### config.mk
export PLATFORM = ihp-sg13g2
export DESIGN_NAME = aud_recorder_ch
export DESIGN_NICKNAME = d
export VERILOG_FILES = /design/src/rtl/aud_recorder_ch.sv
export SDC_FILE = /design/constraint.sdc
export NUM_CORES = 1
export LEC_CHECK = 0
export ABC_CLOCK_PERIOD_IN_PS = 2690
export BUFFER_PORTS_ARGS = -buffer_cell sg13g2_buf_4
export CORE_MARGIN = 24
export CORE_UTILIZATION = 40
export DETAILED_ROUTE_END_ITERATION = 7
export SLEW_MARGIN = 15
export SYNTH_ARGS = -nofsm -noshare
export SYNTH_HDL_FRONTEND = slang
export SYNTH_SLANG_ARGS = --single-unit
### constraint.sdc
create_clock -name i_clk -period 2.69 [get_ports i_clk]
set_input_delay 0.269 -clock i_clk [delete_from_list [all_inputs] [get_ports i_clk]]
set_output_delay 0.269 -clock i_clk [all_outputs]
set_load 0.03 [all_outputs]
### src/rtl/aud_recorder_ch.sv
// I2S ADC capture into DATA_W-bit words with SRAM address/strobe; stereo when AUD_REC_STEREO_EN is defined.
// Latency: o_wr rises DATA_W+1 BCLK edges after the opening LRCK edge, high for exactly one cycle.
// Backpressure: none; the write arbiter must accept every o_wr strobe.
module aud_recorder_ch #(
    parameter int DATA_W = 16,
    parameter int ADDR_W = 20
) (
    input  logic              i_clk,
    input  logic              i_rst,
    input  logic              i_lrc,
    input  logic              i_data,
    input  logic              i_start,
    input  logic              i_pause,
    input  logic              i_stop,
    output logic [ADDR_W-1:0] o_address,
    output logic [DATA_W-1:0] o_data,
    output logic              o_wr,
    output logic [ADDR_W:0]   o_len,
    output logic              o_full,
    output logic [1:0]        o_state
);

`ifdef AUD_REC_STEREO_EN
    localparam bit STEREO = 1'b1;
`else
    localparam bit STEREO = 1'b0;
`endif

    localparam int CNT_W = $clog2(DATA_W + 1);
    localparam logic [CNT_W-1:0]  LSB_CNT  = CNT_W'(DATA_W - 1);
    localparam logic [CNT_W-1:0]  DONE_CNT = CNT_W'(DATA_W);
    localparam logic [CNT_W-1:0]  CNT_ONE  = CNT_W'(1);
    localparam logic [ADDR_W-1:0] ADDR_ONE = ADDR_W'(1);
    localparam logic [ADDR_W:0]   LEN_ONE  = (ADDR_W + 1)'(1);

    typedef enum logic [1:0] {
        S_IDLE  = 2'd0,
        S_WAIT  = 2'd1,
        S_CAPT  = 2'd2,
        S_PAUSE = 2'd3
    } state_t;

    state_t            state_q, state_d;
    logic              lrc_q, lrc_d;
    logic [DATA_W-1:0] shift_q, shift_d;
    logic [DATA_W-1:0] data_q, data_d;
    logic [CNT_W-1:0]  cnt_q, cnt_d;
    logic              wr_q, wr_d;
    logic [ADDR_W-1:0] addr_q, addr_d;
    logic [ADDR_W:0]   len_q, len_d;
    logic              full_q, full_d;
    // Set after a left word lands: the matching right slot may be captured.
    logic              rok_q, rok_d;

    logic              fall_edge, rise_edge, done, full_wrap, round_up;
    logic [ADDR_W-1:0] addr_upd;

    always_comb begin
        lrc_d     = i_lrc;
        state_d   = state_q;
        shift_d   = shift_q;
        data_d    = data_q;
        cnt_d     = cnt_q;
        wr_d      = 1'b0;
        addr_d    = addr_q;
        len_d     = len_q;
        full_d    = full_q;
        rok_d     = rok_q;
        fall_edge = lrc_q & ~i_lrc;
        rise_edge = ~lrc_q & i_lrc;
        done      = (state_q == S_CAPT) && (cnt_q == DONE_CNT);
        full_wrap = done && (addr_q == '1);
        addr_upd  = done ? addr_q + ADDR_ONE : addr_q;
        round_up  = STEREO && addr_upd[0];

        case (state_q)
            S_WAIT: begin
                if (fall_edge || (STEREO && rise_edge && rok_q)) begin
                    state_d = S_CAPT;
                    cnt_d   = '0;
                end
            end
            S_CAPT: begin
                if (done) begin
                    addr_d = addr_upd;
                    len_d  = len_q + LEN_ONE;
                    rok_d  = STEREO && !rok_q;
                    if (full_wrap) begin
                        full_d  = 1'b1;
                        rok_d   = 1'b0;
                        state_d = S_IDLE;
                    end else begin
                        state_d = S_WAIT;
                    end
                end else begin
                    cnt_d   = cnt_q + CNT_ONE;
                    shift_d = {shift_q[DATA_W-2:0], i_data};
                    if (cnt_q == LSB_CNT) begin
                        data_d = {shift_q[DATA_W-2:0], i_data};
                        wr_d   = 1'b1;
                    end
                end
            end
            default: ;
        endcase

        // A completing word keeps its address/len update; a partial word is dropped.
        if (i_stop) begin
            if (state_q != S_IDLE) begin
                state_d = S_IDLE;
                wr_d    = 1'b0;
                data_d  = data_q;
                rok_d   = 1'b0;
                addr_d  = addr_upd + ADDR_W'(round_up);
            end
        end else if (i_pause) begin
            if (state_q != S_IDLE) begin
                state_d = full_wrap ? S_IDLE : S_PAUSE;
                wr_d    = 1'b0;
                data_d  = data_q;
                rok_d   = 1'b0;
                addr_d  = addr_upd + ADDR_W'(round_up);
            end
        end else if (i_start) begin
            if (state_q == S_IDLE) begin
                state_d = S_WAIT;
                addr_d  = '0;
                len_d   = '0;
                full_d  = 1'b0;
                rok_d   = 1'b0;
            end else if (state_q == S_PAUSE) begin
                state_d = S_WAIT;
                rok_d   = 1'b0;
            end
        end
    end

    always_ff @(posedge i_clk) begin
        if (i_rst) begin
            state_q <= S_IDLE;
            lrc_q   <= 1'b0;
            shift_q <= '0;
            data_q  <= '0;
            cnt_q   <= '0;
            wr_q    <= 1'b0;
            addr_q  <= '0;
            len_q   <= '0;
            full_q  <= 1'b0;
            rok_q   <= 1'b0;
        end else begin
            state_q <= state_d;
            lrc_q   <= lrc_d;
            shift_q <= shift_d;
            data_q  <= data_d;
            cnt_q   <= cnt_d;
            wr_q    <= wr_d;
            addr_q  <= addr_d;
            len_q   <= len_d;
            full_q  <= full_d;
            rok_q   <= rok_d;
        end
    end

    assign o_address = addr_q;
    assign o_data    = data_q;
    assign o_wr      = wr_q;
    assign o_len     = len_q;
    assign o_full    = full_q;
    assign o_state   = state_q;

endmodule

# After elaboration in Yosys (flattened, before gate mapping)
# Cells that the tools add are included.
# totals
reg_bits,82
out_inout_bits,61
word_cells,78
# op_classes
add_sub_neg,3
eq_ne,8
mux,48
bitwise_logic,3
n_reduce_logical,7
# ops
cell,n
20-bit 2-to-1 mux,8
21-bit 2-to-1 mux,6
16-bit 2-to-1 mux,6
21-bit by 1-bit adder with 21-bit output (second input constant),1
20-bit by 1-bit adder with 20-bit output (second input constant),1
20-bit == test (second input constant),1
2-bit 2-to-1 mux,10
1-bit 2-to-1 mux,14
5-bit 2-to-1 mux,2
5-bit one-hot mux with 2 select lines,1
5-bit by 1-bit adder with 5-bit output (second input constant),1
5-bit by 4-bit == test with 1-bit output (second input constant),1
5-bit == test (second input constant),1
2-bit == test (second input constant),2
2-bit != test (second input constant),2
2-bit one-hot mux with 2 select lines,1
2-bit nonzero test,2
3-bit AND reduction,1
2-bit by 1-bit == test with 1-bit output (second input constant),1
1-bit logical AND,2
2-bit zero test,1
1-bit inverter,2
2-bit AND reduction,1
1-bit bitwise AND,1

# Longest topological paths before layout
# Gate-level depths: netlist (run 1).
# logic_depth
word_depth,11
depth_mapped,7
ltp_nobuf,5

# Worst setup path after synthesis (run 1)
# Ideal clock, no wire load.
# synth_timing
kind,register -> register
start,reg state_q[1] (netlist: o_state[1])
end,reg addr_q[13] (netlist: o_address[13])
setup_time_ns,0.126
t_arrival_ns,1.129
t_required_ns,2.564
path_slack_ns,1.435
stages_incl_launch_ff,8
path_buffers,2
period_less_slack_ns,1.255
path_cell_list,dfrbpq_1 nor2b_2 and4_1 buf_2 buf_8 nand4_1 o21ai_1 a21oi_1
# synth_via
elab_chain_cells,9
elab_cells_between_ends,12
# synth_lines
item,line,text
"start, declared",43,"state_t state_q, state_d;"
"start signal, assigned",151,state_q <= state_d;
2-bit == test,"71, 76",
1-bit logical AND,71,done = (state_q == S_CAPT) && (cnt_q == DONE_CNT);
20-bit 2-to-1 mux,73,addr_upd = done ? addr_q + ADDR_ONE : addr_q;
20-bit 2-to-1 mux,84,if (done) begin
20-bit 2-to-1 mux,76,case (state_q)
20-bit 2-to-1 mux,125,if (state_q == S_IDLE) begin
20-bit 2-to-1 mux,124,end else if (i_start) begin
20-bit 2-to-1 mux,116,end else if (i_pause) begin
20-bit 2-to-1 mux *,108,if (i_stop) begin
"end signal, assigned",157,addr_q <= addr_d;
"end, declared",49,"logic [ADDR_W-1:0] addr_q, addr_d;"
# Every way passes the cells marked *; elsewhere a longest branch is shown, timed or not.
# A chain may end at the register's enable or synchronous reset.

# Worst setup path after layout (run 1)
# layout_timing
start,reg state_q[1] (netlist: o_state[1])
end,reg len_q[20] (netlist: o_len[20])
# layout_via
elab_chain_cells,8
elab_cells_between_ends,9
# layout_lines
item,line,text
2-bit == test,"71, 76",
1-bit logical AND,71,
21-bit 2-to-1 mux,84,
21-bit 2-to-1 mux,76,
21-bit 2-to-1 mux,125,
21-bit 2-to-1 mux,124,
21-bit 2-to-1 mux,116,
21-bit 2-to-1 mux *,108,
"end signal, assigned",158,len_q <= len_d;
"end, declared",50,"logic [ADDR_W:0] len_q, len_d;"
# Marks and branches as above.

==> results of run 1 <==
[critical path: stages (launching register included)]
cell      delay, ps
dfrbpq_1        250
nor2b_2         180
nand4_1         210
buf_1           230
buf_1           210
nor4_2          240
nand3_1         120
a21oi_1          90
[flip-flops by register name, summed over array words and instances, names as in the netlist, 2 cells and up]
name       flops
cnt_q          5
o_data        16
o_state        2
shift_q       15
o_len         21
o_address     20
[final cells by class]
class                           count  area (um^2)
Timing Repair Buffer               92         1150
Fill cell                        1034         8560
Sequential cell                    82         4020
Inverter                           12         65.3
Multi-Input combinational cell    302         2990
Clock inverter                     14         76.2
Tie cell                           82          595
Clock buffer                       17          392
[Yosys cell counts]
cell type | n | area [um^2]
dfrbpq_1 | 82 | 4020
nand2_1 | 75 | 544
nor2_1 | 46 | 334
a21oi_1 | 44 | 399
nand3_1 | 21 | 191
xnor2_1 | 20 | 290
xor2_1 | 17 | 247
buf_1 | 14 | 102
nand4_1 | 13 | 142
inv_1 | 12 | 65.3
and4_1 | 10 | 145
nor4_2 | 10 | 218
o21ai_1 | 10 | 90.7
nor3_1 | 8 | 72.6
nand3b_1 | 6 | 76.2
buf_2 | 5 | 45.4
and2_1 | 4 | 36.3
nor2b_1 | 4 | 36.3
a21o_1 | 3 | 38.1
buf_8 | 3 | 70.8
buf_4 | 2 | 29.0
nor4_1 | 2 | 21.8
and2_2 | 1 | 10.9
and3_1 | 1 | 12.7
nand2_2 | 1 | 10.9
nand2b_1 | 1 | 9.07
nor2_2 | 1 | 10.9
nor2b_2 | 1 | 12.7
nor3_2 | 1 | 16.3
or2_1 | 1 | 9.07
or3_1 | 1 | 12.7
tiehi | 1 | 7.26
[per-stage QoR]
stage	power (mW)	hold WS, ps	std cells	instance area, um^2	util (%)
final	2.49	93.2	601	9290	52.0
after global routing	2.57	65.1	601	9290	52.0
after CTS	2.51	73.7	601	9290	52.0
after detailed placement	1.71	294	570	8820	49.4
after global placement	1.71	287	570	8820	49.4
after floorplan	1.70	273	502	7910	-
[kinds of logic after synthesis]
kind of cell | count (synthesis) | share of synthesized area (%)
AO/OA/AOI/OAI | 57 | 7.21
XOR/XNOR | 37 | 7.33
buffers and inverters | 36 | 4.26
flip-flops | 82 | 54.9
other | 1 | 0.0991
AND/OR/NAND/NOR | 208 | 26.2
[worst max path at each step]
| stage | startpoint | to | slack [ps] | cells past startpoint |
|---|---|---|---|---|
| 6_report | o_state[1] | o_len[20] | 1040 | 7 |
| 5_1_grt | o_state[1] | o_len[20] | 910 | 7 |
| 3_3_place_gp | o_state[1] | o_len[13] | 1140 | 7 |
| 2_1_floorplan | o_state[1] | o_address[13] | 1440 | 7 |
| 3_5_place_dp | o_state[1] | o_len[20] | 1070 | 7 |
| 4_1_cts | o_state[1] | o_len[20] | 1050 | 7 |
[routing by layer]
metal	vias up	wire, um	part of all wire, %	track usage [%]
Metal5	-	0	0	0
Metal4	0	77	0.59	0
Metal3	23	5600	43	8.47
Metal2	1406	7350	56	13.6
Metal1	1750	-	-	-
[power by group through the flow]
stage | Combinational [mW] | Clock (mW) | Sequential (mW)
2_1_floorplan | 0.0281 | 0 | 1.67
3_3_place_gp | 0.0423 | 0 | 1.67
3_5_place_dp | 0.0431 | 0 | 1.67
4_1_cts | 0.0431 | 0.820 | 1.65
5_1_grt | 0.0509 | 0.869 | 1.65
6_report | 0.0446 | 0.792 | 1.65
==> out/metrics.cfg, run 1 <==
[final_layout]
nets = 596
syn_to_final_growth_pct = 26.8
drive_gt1_share_pct = 16.5
mostFrequentLayoutCells = dfrbpq_1 (82), tiehi (82), nand2_1 (75), buf_4 (68), nor2_1 (46)
antennaDiodeCount = 0

[worst_hold_path]
min_to = lrc_q
hp-class = in -> reg
min_from = i_lrc
hold_depth = 2

[place]
gp_congestion = 0.509
numPortBuffers = 67
preCtsSetupSlack_ps = 1070
hpwl_mm = 10.4

[worst_setup_path]
r2r_cells = 7
worstSetupPathType = reg -> reg
cp-start-kind = flop
path_max_fanout = 8
critPathCaptureType = flop
cp.required_ps = 2900
r2r_slack_ps = 1040
reg2reg_from = o_state[1]
timing.rr.end = o_len[20]
arrival_ps = 1860

[sta]
skew_ps = 9.30
relSlewSlack_pct = 89.2
slew_viol_final = 0
finalHoldViolations = 0
setup_tns_ps = 0
fin_crit_sh_pct = 61.3
finalCriticalPeriod_ps = 1650
drv_fanout = 1
rsz0062_at_grt = no
report.final.setup_viol = 0
setup_ws_ps = 1040
worst_pin_slew_ps = 272
max_freq_ghz = 0.607

[floorplanning]
initial_core_util_pct = 41.0
rows = 35
chipHeight_um = 183
die_x_um = 183
ioPinCount = 68
tapCellCount = 0
dieArea_mm2 = 0.0336
fp.coreArea_mm2 = 0.0178

[pwr]
irDropWorstVdd_uv = 3360
p_sw_mw = 0.363
switching_share_pct = 14.6
p_leak_nw = 575
p_clk_share_pct = 31.8
p_int_mw = 2.12
power.density_mw_per_mm2 = 268
seqPwrFrac_pct = 66.4
p_comb_share_pct = 1.8

[routing]
drtIter0Drc = 153
firstDrtPassIters = 4
wl_per_cell_um = 21.7
drc = 0
via_per_inst = 5.29
wl_mm = 13.0
vias = 3179
ant_nets = 0

[job]
maxCapViolations = 0

[grt]
grt_pass1_wl_mm = 20.5
overflow = 0
grt_use_total_pct = 5.38
grt_max_degree = 17
grt_pass1_vias = 3286
antenna_found_initial = 0

[clock_network]
clock_path_buffers = 2
clk_latency_ps = 340
clkSlewWorstSetupHoldPaths_ps = 30
cts_resized = 0
cts_buffers = 17
cts_sinks = 82
clock-root-buffer = buf_4
cts_hold_buf = 0
htree_levels = 4
post-cts-setup-buffers = 0
cts_tree = done

[synthesis]
synth_area_per_cell_um2 = 17.4
synth-seq-area-share_pct = 54.9
syn_inst = 421
netlist_area_mm2 = 0.00732
synth-seq-cells = 82
ys_types = 32
ys_warn_count = 1

[run_status]
outcome = finished, violations left
violations = fanout limit

(Power assumes the default switching activity.)
==> run 2, diff against run 1 <==
--- a/config.mk
+++ b/config.mk
@@ -5,7 +5,8 @@
 export SDC_FILE = /design/constraint.sdc
 export NUM_CORES = 1
 export LEC_CHECK = 0
-export ABC_CLOCK_PERIOD_IN_PS = 2690
+export ABC_AREA = 1
+export ABC_CLOCK_PERIOD_IN_PS = 1500
 export BUFFER_PORTS_ARGS = -buffer_cell sg13g2_buf_4
 export CORE_MARGIN = 24
 export CORE_UTILIZATION = 40
==> constraint.sdc (replaced) <==
create_clock -name i_clk -period 1.5 [get_ports i_clk]
set_input_delay 0.15 -clock i_clk [delete_from_list [all_inputs] [get_ports i_clk]]
set_output_delay 0.15 -clock i_clk [all_outputs]
set_load 0.03 [all_outputs]
==> run 2 against run 1 <==
Compared with the run above:
- the flow finishes with violations (fanout limit, setup timing)
- core utilization increased by 6.4 points
- clock power increased by 79%
- worst hold slack worse by 16 ps
- global-route usage up 0.23 points
- first-iteration DRC count shrank 2.6%
- highest routed layer unchanged
- via count down 2.2%
- critical path type unchanged
==> out/metrics.cfg, run 2 <==
[sta]
whs_ps = 77.4  ; -15.8 ps
skew_ps = 3.14  ; -6.17 ps
rsz0062_at_grt = yes
report.final.setup_viol = 16  ; +16
relSlewSlack_pct = 87.9  ; -1.2 points
worst_pin_slew_ps = 303  ; +30.9 ps
fin_crit_sh_pct = 105  ; +44 points
drv_fanout = 1  ; unchanged
setup_ws_ps = -75.4  ; -1120 ps
slew_viol_final = 0  ; unchanged
max_freq_ghz = 0.635  ; +4.6%
finalHoldViolations = 0  ; unchanged
setup_tns_ps = -779  ; -779 ps
finalCriticalPeriod_ps = 1580  ; -72.9 ps

[pwr]
power.density_mw_per_mm2 = 479  ; +79%
p_leak_nw = 464  ; -19%
p_comb_share_pct = 2.3  ; +0.5 points
seqPwrFrac_pct = 66.1  ; -0.3 points
total_power_mw = 4.49  ; +81%
p_clk_share_pct = 31.6  ; -0.2 points
irDropWorstVdd_uv = 6360  ; +89%
p_int_mw = 3.83  ; +80%
switching_share_pct = 14.7  ; +0.17 points
p_sw_mw = 0.662  ; +83%

[worst_hold_path]
hp-class = in -> reg
min_to = o_state[0]
hold_depth = 4  ; +2
min_from = i_pause

[floorplanning]
initial_core_util_pct = 41.5  ; +0.49 points
die_x_um = 177  ; -3.4%
rows = 33  ; -5.7%
tapCellCount = 0  ; unchanged
fp.coreArea_mm2 = 0.0160  ; -10%
dieArea_mm2 = 0.0314  ; -6.7%
ioPinCount = 68  ; unchanged
chipHeight_um = 177  ; -3.4%

[worst_setup_path]
cp-start-kind = flop
critical_path.cell_chain = inv_2 > nand2_2 > nor2_2 > nand2_2 > nor2b_2 > nand2_2 > nor2b_2 > nand2b_2 > nor3_2 > nand4_1 > buf_2 > nor3_2 > nand2_2 > nor2_2 > nand3_1 > nand2_1 > nor2_1
cp.required_ps = 1720  ; -1180 ps
slowest_delay_ps = 190  ; -60 ps
r2r_slack_ps = -80  ; -1120 ps
critPathSlowestCell = dfrbpq_2
path_max_fanout = 3  ; -5
worstSetupPathType = reg -> reg
r2r_cells = 17  ; +10
reg2reg_from = cnt_q[1]
timing.rr.end = o_address[18]
critPathCaptureType = flop
critPathMostFrequentCell = nand2_2
arrival_ps = 1790  ; -70 ps

[run_status]
outcome = finished, violations left
violations = fanout limit, setup timing

[synthesis]
ys.flop_type = dfrbpq_1
ys_warn_count = 1  ; unchanged
synth-seq-cells = 82  ; unchanged
synth-seq-area-share_pct = 60.3  ; +5.4 points
ys_top_cells_by_count = dfrbpq_1 (82), inv_1 (61), nor2_1 (57)
ys_types = 25  ; -22%
synth_area_leaders = dfrbpq_1 (60%), nor2_1 (6.2%), a21oi_1 (5.9%)
synth_area_per_cell_um2 = 16.4  ; -5.9%
netlist_area_mm2 = 0.00666  ; -9.0%
syn_inst = 407  ; -3.3%
netlist.area_leader.share_pct = 60.3  ; +5.4 points
yosysMostFrequentCell = dfrbpq_1
synth_top_area_cell = dfrbpq_1

[final_layout]
mostFrequentLayoutCells = tiehi (82), dfrbpq_1 (79), inv_1 (73), buf_4 (68), buf_1 (54)
fill_cells = 897  ; -13%
final_area_mm2 = 0.00938  ; +0.98%
largest_reg_flops = 21  ; unchanged
drive_gt1_share_pct = 22.3  ; +5.8 points
nets = 641  ; +7.6%
ff_latch_area_mm2 = 0.00402  ; +0.14%
syn_to_final_growth_pct = 40.7
antennaDiodeCount = 0  ; unchanged
layout_commonest_cell = tiehi
utilization_pct = 58.4  ; +6.4 points
multiInputGateArea_mm2 = 0.00232  ; -22%
fin_cells = 646  ; +7.5%

[routing]
via_per_inst = 4.81  ; -9.0%
drtIter0Drc = 149  ; -2.6%
wl_mm = 12.4  ; -5.0%
wl_per_cell_um = 19.2  ; -12%
ant_nets = 0  ; unchanged
firstDrtPassIters = 4  ; unchanged
drc = 0  ; unchanged
vias = 3110  ; -2.2%

[grt]
grt_use_total_pct = 5.61  ; +0.23 points
overflow = 0  ; unchanged
grt_max_degree = 17  ; unchanged
grt_pass1_wl_mm = 20.0  ; -2.8%
grt_pass1_vias = 3284  ; -0.061%
antenna_found_initial = 0  ; unchanged

[clock_network]
cts_tree = done
clock_path_buffers = 2  ; unchanged
clkSlewWorstSetupHoldPaths_ps = 40  ; about the same
htree_levels = 4  ; unchanged
cts_buffers = 17  ; unchanged
clk_latency_ps = 330  ; about the same
clock-root-buffer = buf_4
cts_sinks = 82  ; unchanged

[place]
numPortBuffers = 67  ; unchanged
dp_cells = 598  ; +4.9%
hpwl_mm = 9.71  ; -6.6%
preCtsSetupSlack_ps = -108  ; -1180 ps
gp_congestion = 0.534  ; +5.0%
placed_area_mm2 = 0.00862  ; -2.2%

[job]
maxCapViolations = 0  ; unchanged

run 2: cell count changes after synthesis, sizes merged, moves of 6 or more:
cell | previous run | this run
nand2 | 76 | 29
nand3 | 21 | 7
nor4 | 12 | 1
nor3 | 9 | 45
inv | 12 | 65
buf | 24 | 12
xnor2 | 20 | 0
and4 | 10 | 0
xor2 | 17 | 1
nor2 | 47 | 58
nand3b | 6 | 0
o21ai | 10 | 38
run 2: timing repair:
action                     4_1_cts  5_1_grt
setup endpoints to repair       16       35
setup buffers                    9        4
hold endpoints to repair         4        2
resized for setup               14       18
pin swaps                       10        9
hold buffers                     3        1
run 2: worst max-delay path: cells and delay by family, from the launching register on:
kind	cells	cell delay, ps
and+or+nand+nor	15	1120
DFF	1	190
buffers and inverters	2	140
run 2: routing by layer:
metal / wire, um / vias to the layer above / part of all wire, % / track usage, %
Metal5: 0 / - / 0 / 0
Metal1: - / 1777 / - / -
Metal4: 101 / 0 / 0.82 / 0
Metal3: 5040 / 22 / 41 / 8.35
Metal2: 7240 / 1311 / 58 / 14.8
run 2: area by class of cell:
| class | count | share of cell area (%) |
|---|---|---|
| Clock inverter | 14 | 0.813 |
| Inverter | 65 | 4.01 |
| Timing Repair Buffer | 139 | 17.1 |
| Tie cell | 82 | 6.35 |
| Multi-Input combinational cell | 247 | 24.7 |
| Sequential cell | 82 | 42.9 |
| Clock buffer | 17 | 4.18 |
run 2: cells by family after synthesis:
kind of cell / count (synthesis) / synth area share, %
and+or+nand+nor: 164 / 21.4
AOI/OAI and AO/OA: 82 / 11.2
other: 1 / 0.109
xor gates and xnor gates: 1 / 0.218
DFF: 82 / 60.3
buffers and inverters: 77 / 6.78
run 2: how the worst max path moves through the flow:
stage                from  cells past startpoint       endpoint  slack [ps]
2_1_floorplan  o_state[1]                     11      o_len[20]        -230
3_3_place_gp   o_state[1]                     16  o_address[18]         -80
3_5_place_dp     cnt_q[2]                     12      o_len[18]        -110
4_1_cts        o_state[1]                     11      o_len[18]        -100
5_1_grt        o_state[1]                     11      o_len[18]        -280
6_report         cnt_q[1]                     17  o_address[18]         -80
run 2: power by group through the flow:
| stage | Sequential [mW] | Clock [mW] | Combinational (mW) |
|---|---|---|---|
| CTS | 2.97 | 1.46 | 0.0963 |
| global route | 2.97 | 1.56 | 0.116 |
| detailed placement | 3.00 | 0 | 0.0898 |
| global placement | 3.00 | 0 | 0.0887 |
| finish | 2.97 | 1.42 | 0.102 |
| floorplan | 3.00 | 0 | 0.0569 |
==> run 3, diff against run 2 <==
--- a/config.mk
+++ b/config.mk
@@ -9,8 +9,9 @@
 export ABC_CLOCK_PERIOD_IN_PS = 1500
 export BUFFER_PORTS_ARGS = -buffer_cell sg13g2_buf_4
 export CORE_MARGIN = 24
-export CORE_UTILIZATION = 40
+export CORE_UTILIZATION = 31
 export DETAILED_ROUTE_END_ITERATION = 7
+export MAX_ROUTING_LAYER = Metal4
 export SLEW_MARGIN = 15
 export SYNTH_ARGS = -nofsm -noshare
 export SYNTH_HDL_FRONTEND = slang
==> run 3 against run 2 <==
Compared with the run above:
- the flow still finishes with violations (fanout limit, setup timing)
- global-route usage up 0.96 points
- cell area up 5.6%
- clock skew up 2.3 ps
- wire length up 6.9%
- largest cell class unchanged
==> out/metrics.cfg, run 3 (synthesized netlist as in run 2, its figures left out) <==
[pwr]
irDropWorstVdd_uv = 8230  ; +30%
power.density_mw_per_mm2 = 549  ; +15%
p_leak_nw = 758  ; +63%

[worst_setup_path]
critical_path.cell_chain = inv_2 > nand2_2 > nor2_2 > nand3_1 > buf_4 > nor3_2 > nand4_1 > buf_2 > nor3_2 > nand4_1 > buf_2 > nor3_2 > buf_1 > nand4_1 > nand2_1 > nor2b_2
critPathSlowestCell = dfrbpq_2
cp.required_ps = 1680  ; -40 ps
crit_family = simple AND/OR/NAND/NOR gates
path_max_fanout = 5  ; +2
slowest_delay_ps = 180  ; about the same
worstSetupPathType = reg -> reg
critPathCaptureType = flop
crit_buf_inv = 5  ; +3
r2r_slack_ps = -190  ; -120 ps
arrival_ps = 1870  ; +80 ps
cp-start-kind = flop

[sta]
setup_ws_ps = -193  ; -118 ps
slew_viol_final = 0  ; unchanged
drv_fanout = 1  ; unchanged
finalCriticalPeriod_ps = 1690  ; +118 ps
worst_pin_slew_ps = 192  ; -110 ps
max_freq_ghz = 0.591  ; -6.9%
relSlewSlack_pct = 92.3  ; +4.4 points
report.final.setup_viol = 18  ; +2
rsz0062_at_grt = yes
fin_crit_sh_pct = 113  ; +7.8 points
finalHoldViolations = 0  ; unchanged
whs_ps = 46.5  ; -30.9 ps
skew_ps = 5.42  ; +2.28 ps

[worst_hold_path]
hp-class = in -> reg

[final_layout]
layout_commonest_cell = tiehi
fill_cells = 1249  ; +39%
antennaDiodeCount = 0  ; unchanged
nets = 658  ; +2.7%
drive_gt1_share_pct = 24.7  ; +2.4 points
utilization_pct = 47.1  ; -11 points
largest_reg_flops = 21  ; unchanged
mostFrequentLayoutCells = tiehi (82), dfrbpq_1 (79), buf_4 (72), inv_1 (68), buf_1 (66)
syn_to_final_growth_pct = 48.6
fin_cells = 663  ; +2.6%

[clock_network]
cts_buffers = 17  ; unchanged
clock-root-buffer = buf_8
clk_latency_ps = 290  ; -40 ps
cts_tree = done
clkSlewWorstSetupHoldPaths_ps = 30  ; about the same
htree_levels = 4  ; unchanged
clock_path_buffers = 2  ; unchanged
cts_sinks = 82  ; unchanged

[routing]
drt-metal2-wl_mm = 7.51  ; +3.8%
vias = 3201  ; +2.9%
firstDrtPassIters = 4  ; unchanged
via_per_inst = 4.83  ; +0.29%
wl_mm = 13.2  ; +6.9%
route.metal4.wl_um = 131  ; +30%
wl_metal3_mm = 5.60  ; +11%
drc = 0  ; unchanged
wl_per_cell_um = 20.0  ; +4.2%
ant_nets = 0  ; unchanged
drtIter0Drc = 137  ; -8.1%

[grt]
antenna_found_initial = 0  ; unchanged
grt_pass1_wl_mm = 21.0  ; +5.4%
grt_use_total_pct = 6.57  ; +0.96 points
overflow = 0  ; unchanged
grt_pass1_vias = 3372  ; +2.7%
grt_max_degree = 17  ; unchanged

[job]
maxCapViolations = 0  ; unchanged

[place]
numPortBuffers = 67  ; unchanged
dp_cells = 602  ; +0.67%
hpwl_mm = 10.2  ; +5.2%
gp_congestion = 0.595  ; +11%

[run_status]
outcome = finished, violations left
violations = fanout limit, setup timing

[floorplanning]
dieArea_mm2 = 0.0379  ; +21%
ioPinCount = 68  ; unchanged
die_x_um = 195  ; +9.9%
rows = 38  ; +15%
tapCellCount = 0  ; unchanged
initial_core_util_pct = 31.7  ; -9.8 points
chipHeight_um = 195  ; +9.9%
fp.coreArea_mm2 = 0.0210  ; +31%

run 3: cell types whose count changed in the layout (fill, tap and decap cells not counted), moves of 3 or more:
cell     previous run  this run
buf_1              54        66
buf_16              0        16
buf_2              11        14
buf_4              68        72
buf_8              19         3
inv_1              73        68
inv_2               3         7
nand2_1            23        16
nand2_2             6        13
run 3: worst reg2reg max path: cells and delay by family, from the launching register on:
kind	cells	stage delay, ps
buffers and inverters	5	450
and+or+nand+nor	11	940
DFF	1	180
run 3: power by group:
group | switching [mW] | internal, mW | total, mW
logic | 0.0729 | 0.0314 | 0.104
clock network | 0.737 | 1.62 | 2.36
registers | 0.00283 | 2.97 | 2.97
total | 0.812 | 4.63 | 5.44
run 3: layout make-up:
cell class / count / area (um^2) / share of cell area, %
Inverter: 65 / 388 / 3.92
Tie cell: 82 / 595 / 6.01
Timing Repair Buffer: 156 / 1730 / 17.5
Clock buffer: 17 / 749 / 7.57
Sequential cell: 82 / 4020 / 40.6
Multi-Input combinational cell: 247 / 2340 / 23.6
Clock inverter: 14 / 76.2 / 0.770
run 3: timing repair:
action | in CTS | in global routing
pin swaps | 12 | 16
endpoints found under the hold margin | 2 | 0
endpoints found under the setup margin | 19 | 42
hold buffers | 2 | 0
resized for setup | 11 | 46
setup buffers | 21 | 17
run 3: path summary, 6_finish.rpt:
| kind | end | start | cells after the start |
|---|---|---|---|
| worst max-delay path | o_len[20] | cnt_q[1] | 16 |
| worst min-delay path | o_data[0] | i_data | 3 |
| worst max register to register | o_len[20] | cnt_q[1] | 16 |
| worst min register to register | o_data[15] | o_data[15] | 2 |
run 3: per-layer routing:
| metal | vias up | GRT usage (%) | part of all wire [%] |
|---|---|---|---|
| Metal5 | - | - | 0 |
| Metal4 | 0 | 0 | 0.99 |
| Metal3 | 28 | 7.58 | 42 |
| Metal2 | 1355 | 11.9 | 57 |
| Metal1 | 1818 | - | - |
run 3: stage by stage:
step	setup TNS, ps	total power, mW	instance area, um^2	setup slack (ps)
3_3_place_gp	-1520	3.09	8620	-157
5_1_grt	-6790	5.60	9900	-356
6_report	-2500	5.44	9900	-193
3_5_place_dp	-2340	3.09	8620	-243
4_1_cts	-2810	5.49	9670	-211
2_1_floorplan	-2460	3.06	7280	-231
